===== config.mk =====
export PLATFORM = asap7
export DESIGN_NAME = max7219_cmd_scheduler_flat
export DESIGN_NICKNAME = d
export VERILOG_FILES = /design/src/rtl/max7219_cmd_scheduler_if.sv /design/src/rtl/max7219_cmd_scheduler.sv /design/src/flat_wrapper.sv
export SDC_FILE = /design/constraint.sdc
export NUM_CORES = 1
export LEC_CHECK = 0
export BUFFER_PORTS_ARGS = -buffer_cell BUFx2_ASAP7_75t_R
export CORE_MARGIN = 0.5
export CORE_UTILIZATION = 64
export CORNER = BC
export DETAILED_ROUTE_END_ITERATION = 8
export PLACE_DENSITY = 0.87
export SYNTH_ARGS = -nofsm -noshare
export SYNTH_HDL_FRONTEND = slang
export SYNTH_SLANG_ARGS = --single-unit

===== constraint.sdc =====
# times in ps, capacitances in fF
create_clock -name clk -period 880 [get_ports clk]
set_input_delay 88 -clock clk [delete_from_list [all_inputs] [get_ports clk]]
set_output_delay 88 -clock clk [all_outputs]
set_load 2 [all_outputs]

===== src/rtl/max7219_cmd_scheduler_if.sv =====
// Command word channel between the scheduler and the 16-bit SPI serializer.
interface max7219_cmd_scheduler_if;
    logic [15:0] cmd_data;
    logic        cmd_valid;
    logic        cmd_ready;

    modport master (output cmd_data, output cmd_valid, input cmd_ready);
    modport slave  (input cmd_data, input cmd_valid, output cmd_ready);
endinterface


===== src/rtl/max7219_cmd_scheduler.sv =====
// MAX7219 command scheduler: power-up init sequence, intensity updates and
// 8-row frame refreshes, arbitrated in IDLE and streamed over valid/ready.
module max7219_cmd_scheduler #(
    parameter logic [3:0]  INIT_INTENSITY = 4'h8,
    parameter int unsigned REINIT_FRAMES  = 256
) (
    input  logic                            clk,
    input  logic                            rst,
    input  logic [63:0]                     pixels,
    input  logic                            frame_valid,
    input  logic                            int_req,
    input  logic [3:0]                      int_level,
    max7219_cmd_scheduler_if.master         cmd,
    output logic                            busy,
    output logic                            init_done,
    output logic                            frame_done
);

    localparam int unsigned CNT_W = (REINIT_FRAMES > 0) ? $clog2(REINIT_FRAMES + 1) : 1;
    localparam logic [CNT_W-1:0] REINIT_MAX = CNT_W'(REINIT_FRAMES);

    typedef enum logic [1:0] {IDLE, INIT, INTENS, ROWS} state_t;

    state_t           state;
    logic [2:0]       step;
    logic [3:0]       intensity;
    logic             int_pend;
    logic             frame_pend;
    logic [63:0]      pending_frame;
    logic [63:0]      active_frame;
    logic [CNT_W-1:0] frame_cnt;
    logic             xfer;
    logic             reinit_due;

    function automatic logic [15:0] init_word(input logic [2:0] idx, input logic [3:0] lvl);
        case (idx)
            3'd0:    init_word = 16'h0C00;
            3'd1:    init_word = 16'h0F00;
            3'd2:    init_word = 16'h0900;
            3'd3:    init_word = 16'h0B07;
            3'd4:    init_word = {8'h0A, 4'h0, lvl};
            default: init_word = 16'h0C01;
        endcase
    endfunction

    // Row idx (0..7) goes to digit register idx+1; row 0 is the top byte.
    function automatic logic [15:0] row_word(input logic [63:0] frame, input logic [2:0] idx);
        logic [63:0] sh;
        sh = frame << {idx, 3'b000};
        row_word = {{5'd0, idx} + 8'd1, sh[63:56]};
    endfunction

    // Transfer strobe and re-init condition used by the FSM.
    always_comb begin
        xfer       = cmd.cmd_valid & cmd.cmd_ready;
        reinit_due = (REINIT_FRAMES != 0) && (frame_cnt == REINIT_MAX);
    end

    // Sequencer FSM with registered outputs; request capture shares the block.
    always_ff @(posedge clk or posedge rst) begin
        if (rst) begin
            state         <= IDLE;
            step          <= '0;
            intensity     <= INIT_INTENSITY;
            int_pend      <= 1'b0;
            frame_pend    <= 1'b0;
            pending_frame <= '0;
            active_frame  <= '0;
            frame_cnt     <= '0;
            cmd.cmd_data  <= '0;
            cmd.cmd_valid <= 1'b0;
            busy          <= 1'b0;
            init_done     <= 1'b0;
            frame_done    <= 1'b0;
        end else begin
            frame_done <= 1'b0;
            case (state)
                IDLE: begin
                    if (!init_done || reinit_due) begin
                        state         <= INIT;
                        step          <= '0;
                        cmd.cmd_data  <= init_word(3'd0, intensity);
                        cmd.cmd_valid <= 1'b1;
                        busy          <= 1'b1;
                    end else if (int_pend) begin
                        state         <= INTENS;
                        int_pend      <= 1'b0;
                        cmd.cmd_data  <= {8'h0A, 4'h0, intensity};
                        cmd.cmd_valid <= 1'b1;
                        busy          <= 1'b1;
                    end else if (frame_pend) begin
                        state         <= ROWS;
                        step          <= '0;
                        frame_pend    <= 1'b0;
                        active_frame  <= pending_frame;
                        cmd.cmd_data  <= row_word(pending_frame, 3'd0);
                        cmd.cmd_valid <= 1'b1;
                        busy          <= 1'b1;
                    end
                end
                INIT: begin
                    if (xfer) begin
                        if (step == 3'd5) begin
                            state         <= IDLE;
                            cmd.cmd_valid <= 1'b0;
                            busy          <= 1'b0;
                            init_done     <= 1'b1;
                            frame_cnt     <= '0;
                        end else begin
                            step         <= step + 3'd1;
                            cmd.cmd_data <= init_word(step + 3'd1, intensity);
                        end
                    end
                end
                INTENS: begin
                    if (xfer) begin
                        state         <= IDLE;
                        cmd.cmd_valid <= 1'b0;
                        busy          <= 1'b0;
                    end
                end
                ROWS: begin
                    if (xfer) begin
                        if (step == 3'd7) begin
                            state         <= IDLE;
                            cmd.cmd_valid <= 1'b0;
                            busy          <= 1'b0;
                            frame_done    <= 1'b1;
                            if (frame_cnt != REINIT_MAX) begin
                                frame_cnt <= frame_cnt + 1'b1;
                            end
                        end else begin
                            step         <= step + 3'd1;
                            cmd.cmd_data <= row_word(active_frame, step + 3'd1);
                        end
                    end
                end
                default: state <= IDLE;
            endcase
            // Placed after the FSM so a new request in the same cycle the
            // pending one is consumed re-arms the flag instead of being lost.
            if (frame_valid) begin
                pending_frame <= pixels;
                frame_pend    <= 1'b1;
            end
            if (int_req) begin
                intensity <= int_level;
                int_pend  <= 1'b1;
            end
        end
    end

endmodule


===== src/flat_wrapper.sv =====
// flat-port wrapper written by rule: the top's interface ports become plain ports
module max7219_cmd_scheduler_flat 
#(
    parameter logic [3:0]  INIT_INTENSITY = 4'h8,
    parameter int unsigned REINIT_FRAMES  = 256
)
  (clk, rst, pixels, frame_valid, int_req, int_level, busy, init_done, frame_done, cmd_cmd_data, cmd_cmd_valid, cmd_cmd_ready);
  max7219_cmd_scheduler_if cmd_i ();
  input  logic clk;
  input  logic rst;
  input  logic [63:0] pixels;
  input  logic frame_valid;
  input  logic int_req;
  input  logic [3:0] int_level;
  output logic busy;
  output logic init_done;
  output logic frame_done;
  output wire logic [$bits(cmd_i.cmd_data)-1:0] cmd_cmd_data;
  output wire logic [$bits(cmd_i.cmd_valid)-1:0] cmd_cmd_valid;
  input wire logic [$bits(cmd_i.cmd_ready)-1:0] cmd_cmd_ready;
  assign cmd_cmd_data = cmd_i.cmd_data;
  assign cmd_cmd_valid = cmd_i.cmd_valid;
  assign cmd_i.cmd_ready = cmd_cmd_ready;
  max7219_cmd_scheduler #(.INIT_INTENSITY(INIT_INTENSITY), .REINIT_FRAMES(REINIT_FRAMES)) u_core (.clk(clk), .rst(rst), .pixels(pixels), .frame_valid(frame_valid), .int_req(int_req), .int_level(int_level), .cmd(cmd_i), .busy(busy), .init_done(init_done), .frame_done(frame_done));
endmodule

==> results of run 1 <==
==> logic make-up after synthesis <==
logic type / count (synthesis) / synth area share [%]
XOR/XNOR: 4 / 0.556
flip-flops: 163 / 52.4
AND/OR/NAND/NOR: 253 / 19.1
other: 2 / 0.0741
buffers and inverters: 109 / 5.82
AO/OA/AOI/OAI: 232 / 22.1
==> layer usage <==
metal | track usage (%) | vias to the layer above | wire length, microns
M2 | 30.7 | 4199 | 740
M3 | 25.3 | 510 | 1080
M5 | 2.84 | 0 | 39
M6 | 0 | 0 | 0
M4 | 2.71 | 65 | 198
M1 | - | 2825 | -
M7 | 0 | - | 0
==> synth_stat cells <==
cell	count	area, sq um
BUFx3_ASAP7_75t_R	3	0.262
AOI21x1_ASAP7_75t_R	70	8.16
INVx1_ASAP7_75t_R	55	2.41
AO21x1_ASAP7_75t_R	20	1.75
TIEHIx1_ASAP7_75t_R	1	0.0437
XOR2x2_ASAP7_75t_R	3	0.481
OA211x2_ASAP7_75t_R	30	3.50
AOI211x1_ASAP7_75t_R	1	0.175
AO32x1_ASAP7_75t_R	3	0.350
AND4x1_ASAP7_75t_R	6	0.612
NOR2x1_ASAP7_75t_R	5	0.437
TIELOx1_ASAP7_75t_R	1	0.0437
OA33x2_ASAP7_75t_R	1	0.146
AND2x2_ASAP7_75t_R	80	7.00
AO31x2_ASAP7_75t_R	1	0.233
AND3x1_ASAP7_75t_R	11	0.962
OR5x1_ASAP7_75t_R	4	0.467
BUFx2_ASAP7_75t_R	44	3.21
XNOR2x1_ASAP7_75t_R	1	0.175
OA22x2_ASAP7_75t_R	4	0.583
OAI21x1_ASAP7_75t_R	18	2.10
OA21x2_ASAP7_75t_R	75	7.65
BUFx6f_ASAP7_75t_R	6	0.875
BUFx4f_ASAP7_75t_R	1	0.117
NOR2x2_ASAP7_75t_R	1	0.146
OR4x1_ASAP7_75t_R	6	0.612
AOI22x1_ASAP7_75t_R	6	0.875
OR2x2_ASAP7_75t_R	13	1.14
OAI22x1_ASAP7_75t_R	2	0.292
OR3x1_ASAP7_75t_R	21	1.84
DFFASRHQNx1_ASAP7_75t_R	163	61.8
OR3x2_ASAP7_75t_R	1	0.102
AND2x4_ASAP7_75t_R	1	0.146
NAND2x1_ASAP7_75t_R	103	9.01
AND5x1_ASAP7_75t_R	1	0.117
OA31x2_ASAP7_75t_R	1	0.219
==> worst max path at each step <==
| stage | start | endpoint |
|---|---|---|
| floorplan | rst | u_core.intensity[3]$_DFFE_PP1P_ |
| detailed placement | u_core.frame_cnt[4]$_DFFE_PP0P_ | u_core.active_frame[21]$_DFFE_PP0P_ |
| CTS | u_core.frame_cnt[4]$_DFFE_PP0P_ | u_core.active_frame[25]$_DFFE_PP0P_ |
| global placement | u_core.frame_cnt[3]$_DFFE_PP0P_ | u_core.active_frame[12]$_DFFE_PP0P_ |
| global route | u_core.frame_cnt[4]$_DFFE_PP0P_ | u_core.active_frame[14]$_DFFE_PP0P_ |
| finish | u_core.frame_cnt[4]$_DFFE_PP0P_ | u_core.active_frame[14]$_DFFE_PP0P_ |
==> through the flow <==
stage | util (%) | instance area, sq um | power (W) | worst slack (ps) | hold WS (ps)
after CTS | 74.7 | 136 | 0.00123 | 557 | 36.6
after detailed placement | 71.7 | 131 | 0.000982 | 561 | 39.1
after global routing | 74.7 | 136 | 0.00127 | 544 | 34.1
final | 74.7 | 136 | 0.00124 | 555 | 35.6
after floorplan | - | 125 | 0.000927 | 369 | 37.2
after global placement | 71.7 | 131 | 0.000974 | 566 | 38.7
==> cell type report <==
type / instances / area [sq um] / area share [%]
multi-input cells: 489 / 49.3 / 36.2
flip-flops and latches: 163 / 61.8 / 45.4
repair buffers: 93 / 6.91 / 5.08
inverters: 55 / 2.46 / 1.81
well taps: 100 / 2.92 / 2.14
clock inverters: 9 / 1.04 / 0.761
tie cells: 167 / 7.30 / 5.37
clock buffers: 23 / 4.37 / 3.21
==> critical path: stages (launching register included) <==
cell,delay (ps)
DFFASRHQNx1_ASAP7_75t_R,52
AND4x1_ASAP7_75t_R,26
AND5x1_ASAP7_75t_R,55
OR3x2_ASAP7_75t_R,30
NOR2x2_ASAP7_75t_R,43
BUFx3_ASAP7_75t_R,61
AOI21x1_ASAP7_75t_R,18
==> registers in the layout, indices dropped and copies added, names as in the netlist <==
register	flops
u_core.step	3
u_core.int_pend	1
u_core.cmd.cmd_data	12
u_core.frame_cnt	9
u_core.frame_pend	1
u_core.active_frame	64
u_core.state	2
u_core.frame_done	1
u_core.pending_frame	64
u_core.init_done	1
u_core.cmd.cmd_valid	1
u_core.intensity	4
==> report_power, final <==
part           internal, W  switching [W]
logic             0.000260       0.000231
registers         0.000399      0.0000920
clock network     0.000143       0.000111
total             0.000802       0.000434
==> key figures, run 1 <==
Placed design
  – Number of placed instances, taps included: 1067
  – Final HPWL from detailed placement: 1440 microns
  – Number of input and output port buffers inserted: 88
  – Final estimated routing congestion in global placement: 0.570

Cells and area
  – Final #Nets: 1059
  – Layout area overhead: 15.3%
  – Total inserted antenna cells: 0
  – Fillers: 900
  – Fraction of final layout cells with drive strength greater than 1: 33.8%
  – Non-filler instance count after layout: 1099
  – Highest-count cells in the layout ignoring fill and taps: DFFASRHQNx1_ASAP7_75t_R, TIEHIx1_ASAP7_75t_R, NAND2x1_ASAP7_75t_R, BUFx2_ASAP7_75t_R, AND2x2_ASAP7_75t_R

CTS
  – CTS root buf: BUFx4_ASAP7_75t_R
  – Deepest clock path buffer count: 2
  – Clock latency reported for the late side of the worst-skew pair: 63 ps
  – Post-CTS Setup Repair Bufs: 0
  – H-tree depth reported by CTS: 4
  – Clk pin slew, worst setup/hold paths: 14 ps
  – CTS tree: done
  – Hold buffers post-CTS: 0
  – # clock sinks: 163
  – CTS-repair resized insts: 0
  – Number of buffers created by CTS: 17

Power and ir drop
  – Leakage component of the power: 65.1 nW
  – Power per cell area: 9090 mW/mm^2
  – VDD IR max: 3.22 mV

Synth
  – Count of different cell masters after synthesis: 36
  – Part of the Yosys area used for sequential elements: 52.4%
  – Post-synthesis cell count: 763
  – Post-synthesis register bit count: 163
  – Mapped cell area: 118 sq um
  – Syn avg cell area: 0.155 sq um
  – Number of synthesis warnings: 1

Drt
  – Iteration count of the initial detailed-routing pass: 4
  – Mean routed wirelength per cell: 1.87 microns
  – Via count: 7599
  – DRC Markers: 0
  – Total wirelength of the detailed-routed design: 2060 microns
  – Count of antenna-violating nets left after detailed routing: 0
  – Vias/cell: 6.91
  – Violation count after the first detailed-route iteration: 318

Floorplanning
  – Floorplan die width: 14.6 microns
  – Die H: 14.6 microns
  – Die area: 213 sq um
  – Number of primary I/O pins: 93
  – Cell row count: 50
  – Initial Util: 64.8%
  – Core Box Area: 182 sq um

Critical path
  – Endpoint of the worst register-to-register path: u_core.active_frame[14]$_DFFE_PP0P_
  – Endpoint arrival time on the critical path: 370 ps
  – Worst-case register-to-register setup slack: 555 ps
  – Category of the worst setup path launch point: flop
  – Critical path peak fanout: 35
  – Count of cells along the worst register-to-register path: 6
  – Worst endpoint required time: 926 ps
  – Class of the most critical setup path: flop to flop
  – Crit. End Element: flop
  – Startpoint of the worst register-to-register path: u_core.frame_cnt[4]$_DFFE_PP0P_

STA
  – Max Transition Viols Final: 0
  – Max Clock Freq: 3.08 GHz
  – Summed negative setup slack over all endpoints: 0 ps
  – Number of hold violations in the final report: 0
  – Final setup violation count: 0
  – Final period util: 36.9%
  – Unrepaired setup endpoints after global routing: false
  – Slew margin rel.: 14.2%
  – Slew of the pin with the lowest slew margin: 275 ps
  – Time the final worst path needs with I/O delays and setup: 325 ps
  – Final clock skew: 4.07 ps

Min path
  – Critical hold path startpoint: u_core.pending_frame[43]$_DFFE_PP0P_
  – Hold Crit Endpoint: u_core.active_frame[43]$_DFFE_PP0P_
  – Min-Delay Path Class: flop to flop
  – Hold path cells: 1

Global route
  – Vias in the first global route: 7065
  – GR Util All Layers: 12.4%
  – Total gr overflow: 0
  – Global-route wire length before repair: 3400 microns
  – Largest net degree at the start of global routing: 129

Run
  – Max Cap Violations: 0

Status
  – Outcome: finished clean
(Power assumes the default switching activity.)
==> run 2, diff against run 1 <==
CORE_UTILIZATION = 60   (was 64)
PLACE_DENSITY = 0.82   (was 0.87)
clock period = 300 ps   (was 880 ps; I/O delays follow)
==> run 2 against run 1 <==
  * Clock power rose to 2.9 times the previous value
  * Die area up 6.2%
  * Non-clock buffer count up 159
  * Setup slack worse by 500 ps
  * Wire length up 9.1%
  * Clock skew about the same
  * Maximum frequency up 31%
  * Clock-buffer cell count unchanged
  * Register-to-register slack worse by 500 ps
  * Power rose to 3.0 times the previous value
  * Cell count up 14%
  * Critical path type unchanged
  * Largest power group is now combinational cells
==> key figures, run 2 (synthesis results as in run 1) <==
Critical path
  – Number of buffers and inverters on the critical path: 1 (unchanged)
  – Stage delay of the slowest cell on the critical path: 58 ps (-4 ps)
  – List of cells traversed by the critical path: AND2x2, AND5x1, OR4x1, BUFx6f, AND2x2, AOI21x1
  – Master of the slowest instance on the critical path: DFFASRHQNx1_ASAP7_75t_R
  – Worst endpoint required time: 346 ps (-580 ps)
  – Crit. End Element: flop
  – Endpoint arrival time on the critical path: 293 ps (-77 ps)
  – Critical path's most frequent cell: AND2x2_ASAP7_75t_R
  – Critical path peak fanout: 65 (+86%)
  – Top Family by Delay on Critical Path: simple AND/OR/NAND/NOR gates
  – Class of the most critical setup path: flop to flop
  – Category of the worst setup path launch point: flop

STA
  – Slew margin rel.: 47.3% (+33 points)
  – Slew of the pin with the lowest slew margin: 169 ps (-106 ps)
  – Final clock skew: 4.07 ps (+0.00370 ps)
  – Summed negative setup slack over all endpoints: 0 ps (unchanged)
  – Unrepaired setup endpoints after global routing: false
  – Time the final worst path needs with I/O delays and setup: 247 ps (-77.6 ps)
  – Final setup violation count: 0 (unchanged)
  – Max Clock Freq: 4.05 GHz (+31%)
  – Max Transition Viols Final: 0 (unchanged)
  – Final period util: 82.3% (+45 points)
  – Number of hold violations in the final report: 0 (unchanged)

CTS
  – Post-CTS Setup Repair Bufs: 0 (unchanged)
  – CTS tree: done
  – Deepest clock path buffer count: 2 (unchanged)
  – CTS-repair resized insts: 0 (unchanged)
  – Number of buffers created by CTS: 17 (unchanged)
  – Clock latency reported for the late side of the worst-skew pair: 62 ps (about the same)
  – CTS root buf: BUFx4_ASAP7_75t_R
  – H-tree depth reported by CTS: 4 (unchanged)
  – # clock sinks: 163 (unchanged)
  – Clk pin slew, worst setup/hold paths: 12 ps (-2 ps)
  – Hold buffers post-CTS: 143 (+143)

Cells and area
  – Highest-count cells in the layout ignoring fill and taps: BUFx2_ASAP7_75t_R, DFFASRHQNx1_ASAP7_75t_R, TIEHIx1_ASAP7_75t_R, NAND2x1_ASAP7_75t_R, AND2x2_ASAP7_75t_R
  – Non-filler instance count after layout: 1257 (+14%)
  – Layout area overhead: 25.3%
  – Fillers: 917 (+1.9%)
  – Total inserted antenna cells: 0 (unchanged)
  – Fraction of final layout cells with drive strength greater than 1: 42.8% (+8.9 points)
  – Most common cell after layout, fill and taps aside: BUFx2_ASAP7_75t_R
  – Largest registers ranked by flip-flop count: u_core.active_frame (64), u_core.pending_frame (64), u_core.cmd.cmd_data (12)
  – Area taken by multi-input logic gates: 49.3 sq um (unchanged)
  – Footprint of the flip-flops and latches: 61.8 sq um (unchanged)
  – Final #Nets: 1218 (+15%)

Power and ir drop
  – Combinational fraction of design power: 41.8% (+2.1 points)
  – Power per cell area: 24900 mW/mm^2 (+170%)
  – VDD IR max: 7.81 mV (+140%)
  – Share of total power in the clock network: 20.1% (-0.5 points)
  – Sequential cell fraction of total power: 38.2% (-1.5 points)
  – Sw power: 0.00128 W (+190%)
  – Proportion of total power due to net switching: 34.6% (-0.48 points)
  – Power Internal: 0.00241 W (+200%)
  – Leakage component of the power: 73.0 nW (+12%)

Global route
  – Global-route wire length before repair: 3690 microns (+8.4%)
  – Busiest grt layer: M2
  – M2 track utilization from global routing: 30.1% (-0.58 points)
  – GR Util All Layers: 12.6% (+0.15 points)
  – Vias in the first global route: 7750 (+9.7%)
  – Largest net degree at the start of global routing: 66 (-49%)
  – M4 global-route usage: 3.00% (+0.28 points)
  – Total gr overflow: 0 (unchanged)
  – Global Route M3 Usage: 26.2% (+0.91 points)

Floorplanning
  – Floorplan die width: 15.0 microns (+3.1%)
  – Die H: 15.0 microns (+3.1%)
  – Cell row count: 51 (+2.0%)
  – Die area: 226 sq um (+6.2%)
  – Number of primary I/O pins: 93 (unchanged)
  – Initial Util: 61.5% (-3.2 points)
  – Core Box Area: 192 sq um (+5.3%)

Drt
  – Vias/cell: 6.66 (-3.7%)
  – Total wirelength of the detailed-routed design: 2240 microns (+9.1%)
  – Count of antenna-violating nets left after detailed routing: 0 (unchanged)
  – Mean routed wirelength per cell: 1.78 microns (-4.7%)
  – Iteration count of the initial detailed-routing pass: 4 (unchanged)
  – DRC Markers: 0 (unchanged)
  – Violation count after the first detailed-route iteration: 248 (-22%)
  – Via count: 8366 (+10%)

Placed design
  – Final HPWL from detailed placement: 1500 microns (+4.3%)
  – Number of placed instances, taps included: 1085 (+1.7%)
  – Final estimated routing congestion in global placement: 0.595 (+4.3%)
  – Number of input and output port buffers inserted: 88 (unchanged)

Run
  – Max Cap Violations: 0 (unchanged)

Min path
  – Min-Delay Path Class: primary input to asynchronous set/reset pin

Status
  – Outcome: finished clean
run 2: cell count changes in the layout (fill, tap and decap cells not counted), moves of 2 or more:
cell / change
INVx4_ASAP7_75t_R: +2
INVx3_ASAP7_75t_R: -2
BUFx2_ASAP7_75t_R: +142
BUFx6f_ASAP7_75t_R: +5
INVx5_ASAP7_75t_R: -2
BUFx3_ASAP7_75t_R: +11
run 2: area by class of cell:
type,instances,share of cell area (%)
Clock buffer,23,3.07
Tap cell,102,2.01
Clock inverter,6,0.365
Tie cell,167,4.94
Timing Repair Buffer,252,12.9
Multi-Input combinational cell,489,33.3
Sequential cell,163,41.8
Inverter,55,1.67
run 2: path summary, 6_finish.rpt:
kind,startpoint,endpoint,slack [ps],cells past startpoint
worst max-delay path,u_core.frame_cnt[0]$_DFFE_PP0P_,u_core.active_frame[55]$_DFFE_PP0P_,53,6
worst min-delay path,rst,u_core.active_frame[51]$_DFFE_PP0P_,3,4
worst max register to register,u_core.frame_cnt[0]$_DFFE_PP0P_,u_core.active_frame[55]$_DFFE_PP0P_,53,6
worst min register to register,u_core.pending_frame[46]$_DFFE_PP0P_,u_core.active_frame[46]$_DFFE_PP0P_,37,1
max in group asynchronous,rst,u_core.step[1]$_DFFE_PP0P_,195,5
min in group clk,pixels[5],u_core.pending_frame[5]$_DFFE_PP0P_,4,4
run 2: metal layers:
metal  wire length [microns]  up-vias
M6                         0        0
M7                         0        -
M4                       226       67
M2                       802     4608
M1                         -     3140
M3                      1170      551
M5                        43        0
run 2: worst min-delay path, stage by stage:
cell and delay, ps:
BUFx2_ASAP7_75t_R 10, BUFx2_ASAP7_75t_R 12, BUFx2_ASAP7_75t_R 13, INVx3_ASAP7_75t_R 20
run 2: power by group through the flow:
stage / Sequential, W / Clock [W] / Combinational, W
3_5_place_dp: 0.00142 / 0 / 0.00148
3_3_place_gp: 0.00142 / 0 / 0.00147
2_1_floorplan: 0.00137 / 0 / 0.00134
6_report: 0.00141 / 0.000739 / 0.00154
4_1_cts: 0.00140 / 0.000743 / 0.00152
5_1_grt: 0.00142 / 0.000765 / 0.00160
run 2: metrics by stage:
| stage | power (W) | util [%] | setup slack [ps] | area (sq um) | hold slack (ps) |
|---|---|---|---|---|---|
| global route | 0.00379 | 77.1 | 50.0 | 148 | 0.157 |
| detailed placement | 0.00290 | 69.0 | 60.4 | 132 | 39.1 |
| floorplan | 0.00271 | - | 55.6 | 125 | 31.3 |
| global placement | 0.00288 | 69.0 | 63.6 | 132 | 38.6 |
| finish | 0.00368 | 77.1 | 53.0 | 148 | 2.84 |
| CTS | 0.00367 | 77.1 | 58.7 | 148 | 1.28 |
==> run 3, diff against run 2 <==
clock period = 230 ps   (was 300 ps; I/O delays follow)
==> run 3 against run 2 <==
  * Non-clock buffer count grew 87
  * Cell count grew 7.1%
  * Critical path depth grew 1
  * Sequential cell count is the same
  * Clock-buffer cell count is the same
  * Die area is the same
  * Clock skew grew 0.79 ps
  * Critical path type unchanged
  * Design area grew 5.1%
  * Sequential power grew 28%
  * Core utilization grew 3.9 points
  * Wire length grew 9.5%
  * Power grew 34%
==> key figures, run 3 (synthesis results as in run 1) <==
Cells and area
  – Total inserted antenna cells: 0 (unchanged)
  – Final #Nets: 1305 (+7.1%)
  – Fraction of final layout cells with drive strength greater than 1: 46.9% (+4.1 points)
  – Largest registers ranked by flip-flop count: u_core.active_frame (64), u_core.pending_frame (64), u_core.cmd.cmd_data (12)
  – Layout area overhead: 31.7%
  – Most common cell after layout, fill and taps aside: BUFx2_ASAP7_75t_R
  – Highest-count cells in the layout ignoring fill and taps: BUFx2_ASAP7_75t_R, DFFASRHQNx1_ASAP7_75t_R, TIEHIx1_ASAP7_75t_R, NAND2x1_ASAP7_75t_R, AND2x2_ASAP7_75t_R
  – Non-filler instance count after layout: 1346 (+7.1%)

Floorplanning
  – Number of primary I/O pins: 93 (unchanged)
  – Die H: 15.0 microns (unchanged)
  – Core Box Area: 192 sq um (unchanged)
  – Floorplan die width: 15.0 microns (unchanged)
  – Die area: 226 sq um (unchanged)
  – Cell row count: 51 (unchanged)
  – Initial Util: 61.5% (unchanged)

CTS
  – # clock sinks: 163 (unchanged)
  – H-tree depth reported by CTS: 4 (unchanged)
  – CTS-repair resized insts: 0 (unchanged)
  – Number of buffers created by CTS: 17 (unchanged)
  – Deepest clock path buffer count: 2 (unchanged)
  – CTS tree: done
  – Clock latency reported for the late side of the worst-skew pair: 63 ps (about the same)
  – Clk pin slew, worst setup/hold paths: 13 ps (about the same)
  – CTS root buf: BUFx4_ASAP7_75t_R

Power and ir drop
  – Leakage component of the power: 78.7 nW (+7.8%)
  – Combinational fraction of design power: 43.4% (+1.6 points)
  – Proportion of total power due to net switching: 34.8% (+0.18 points)
  – Share of total power in the clock network: 20.2% (about the same)
  – VDD IR max: 10.7 mV (+37%)
  – Power per cell area: 31800 mW/mm^2 (+28%)
  – Sw power: 0.00172 W (+35%)
  – Power Internal: 0.00322 W (+34%)
  – Sequential cell fraction of total power: 36.4% (-1.8 points)

Global route
  – GR Util All Layers: 13.9% (+1.3 points)
  – Vias in the first global route: 8372 (+8.0%)
  – Total gr overflow: 0 (unchanged)
  – Global-route wire length before repair: 4040 microns (+9.6%)
  – Largest net degree at the start of global routing: 58 (-12%)

STA
  – Summed negative setup slack over all endpoints: 0 ps (unchanged)
  – Final setup violation count: 0 (unchanged)
  – Slew margin rel.: 63.0% (+16 points)
  – Max Transition Viols Final: 0 (unchanged)
  – Final clock skew: 4.86 ps (+0.789 ps)
  – Number of hold violations in the final report: 0 (unchanged)
  – Slew of the pin with the lowest slew margin: 119 ps (-50.1 ps)
  – Max Clock Freq: 4.44 GHz (+9.6%)
  – Final period util: 98.0% (+16 points)
  – Unrepaired setup endpoints after global routing: false
  – Time the final worst path needs with I/O delays and setup: 225 ps (-21.6 ps)

Critical path
  – Count of cells along the worst register-to-register path: 7 (+1)
  – Endpoint of the worst register-to-register path: u_core.cmd.cmd_data[4]$_DFFE_PP0P_
  – Critical path peak fanout: 9 (-86%)
  – Worst endpoint required time: 286 ps (-60 ps)
  – Endpoint arrival time on the critical path: 282 ps (-11 ps)
  – List of cells traversed by the critical path: AND4x1, AND5x1, BUFx3, OA211x2, BUFx3, OAI21x1, OA22x2
  – Master of the slowest instance on the critical path: DFFASRHQNx1_ASAP7_75t_R
  – Stage delay of the slowest cell on the critical path: 43 ps (-14 ps)
  – Critical path's most frequent cell: BUFx3_ASAP7_75t_R
  – Class of the most critical setup path: flop to flop
  – Category of the worst setup path launch point: flop
  – Worst-case register-to-register setup slack: 5 ps (-48 ps)
  – Crit. End Element: flop
  – Startpoint of the worst register-to-register path: u_core.frame_cnt[6]$_DFFE_PP0P_

Drt
  – Iteration count of the initial detailed-routing pass: 4 (unchanged)
  – Total wirelength of the detailed-routed design: 2450 microns (+9.5%)
  – Via count: 8932 (+6.8%)
  – Violation count after the first detailed-route iteration: 229 (-7.7%)
  – Vias/cell: 6.64 (-0.29%)
  – Mean routed wirelength per cell: 1.82 microns (+2.3%)
  – DRC Markers: 0 (unchanged)
  – Count of antenna-violating nets left after detailed routing: 0 (unchanged)

Min path
  – Critical hold path startpoint: cmd_cmd_ready
  – Min-Delay Path Class: primary input to flop
  – Hold Crit Endpoint: u_core.frame_done$_DFF_PP0_
  – Hold path cells: 4

Status
  – Outcome: finished clean

Placed design
  – Final HPWL from detailed placement: 1540 microns (+2.9%)
  – Number of placed instances, taps included: 1100 (+1.4%)
  – Final estimated routing congestion in global placement: 0.613 (+3.0%)
  – Number of input and output port buffers inserted: 88 (unchanged)

Run
  – Max Cap Violations: 0 (unchanged)
## run 3: area by class of cell
class	count	area, sq um
fillers	827	36.4
clock inverters	8	0.991
well taps	102	2.97
multi-input cells	489	49.3
clock buffers	23	4.53
tie cells	167	7.30
inverters	55	2.46
flip-flops and latches	163	61.8
repair buffers	339	26.1
## run 3: worst max path at each step
stage / start / endpoint / slack, ps / depth (start not counted)
floorplan: u_core.frame_cnt[0]$_DFFE_PP0P_ / u_core.active_frame[63]$_DFFE_PP0P_ / 14 / 7
global placement: u_core.frame_cnt[5]$_DFFE_PP0P_ / u_core.cmd.cmd_data[4]$_DFFE_PP0P_ / 13 / 7
detailed placement: u_core.frame_cnt[6]$_DFFE_PP0P_ / u_core.cmd.cmd_data[4]$_DFFE_PP0P_ / 10 / 7
CTS: u_core.frame_cnt[4]$_DFFE_PP0P_ / u_core.cmd.cmd_data[4]$_DFFE_PP0P_ / 7 / 7
global route: u_core.frame_cnt[4]$_DFFE_PP0P_ / u_core.cmd.cmd_data[4]$_DFFE_PP0P_ / 0.3 / 7
finish: u_core.frame_cnt[6]$_DFFE_PP0P_ / u_core.cmd.cmd_data[4]$_DFFE_PP0P_ / 5 / 7
## run 3: worst max-delay path, delay by kind of cell, from the launching register on
kind                   cells  cell delay, ps
flip-flops                 1              43
AO/OA/AOI/OAI              3              60
buffers and inverters      2              47
AND/OR/NAND/NOR            2              64
## run 3: timing repair
item,4_1_cts,5_1_grt
hold buffers,215,0
setup buffers,0,0
hold endpoints to repair,101,0
setup endpoints to repair,0,1
## run 3: per-layer routing
metal,GRT usage (%),vias to the layer above,wire length [microns]
M6,0,0,0
M3,29.9,676,1330
M1,-,3316,-
M5,2.33,0,34
M7,0,-,0
M4,2.63,58,262
M2,33.2,4882,826
## run 3: metrics by stage
step | cell area [sq um] | hold slack (ps) | power [W] | setup slack, ps | utilization, %
after floorplan | 125 | 24.3 | 0.00353 | 13.9 | -
after global placement | 134 | 38.7 | 0.00382 | 12.8 | 70.0
after detailed placement | 134 | 39.1 | 0.00384 | 10.5 | 70.0
after CTS | 155 | 2.27 | 0.00492 | 6.81 | 81.0
after global routing | 155 | 4.27 | 0.00509 | 0.326 | 81.0
final | 155 | 4.66 | 0.00495 | 4.57 | 81.0
## run 3: power groups by stage
stage          combinational [W]  sequential (W)  clock [W]
6_report                 0.00215         0.00180   0.000998
4_1_cts                  0.00213         0.00180    0.00100
5_1_grt                  0.00224         0.00182    0.00103
3_3_place_gp             0.00200         0.00181          0
2_1_floorplan            0.00175         0.00178          0
3_5_place_dp             0.00202         0.00182          0
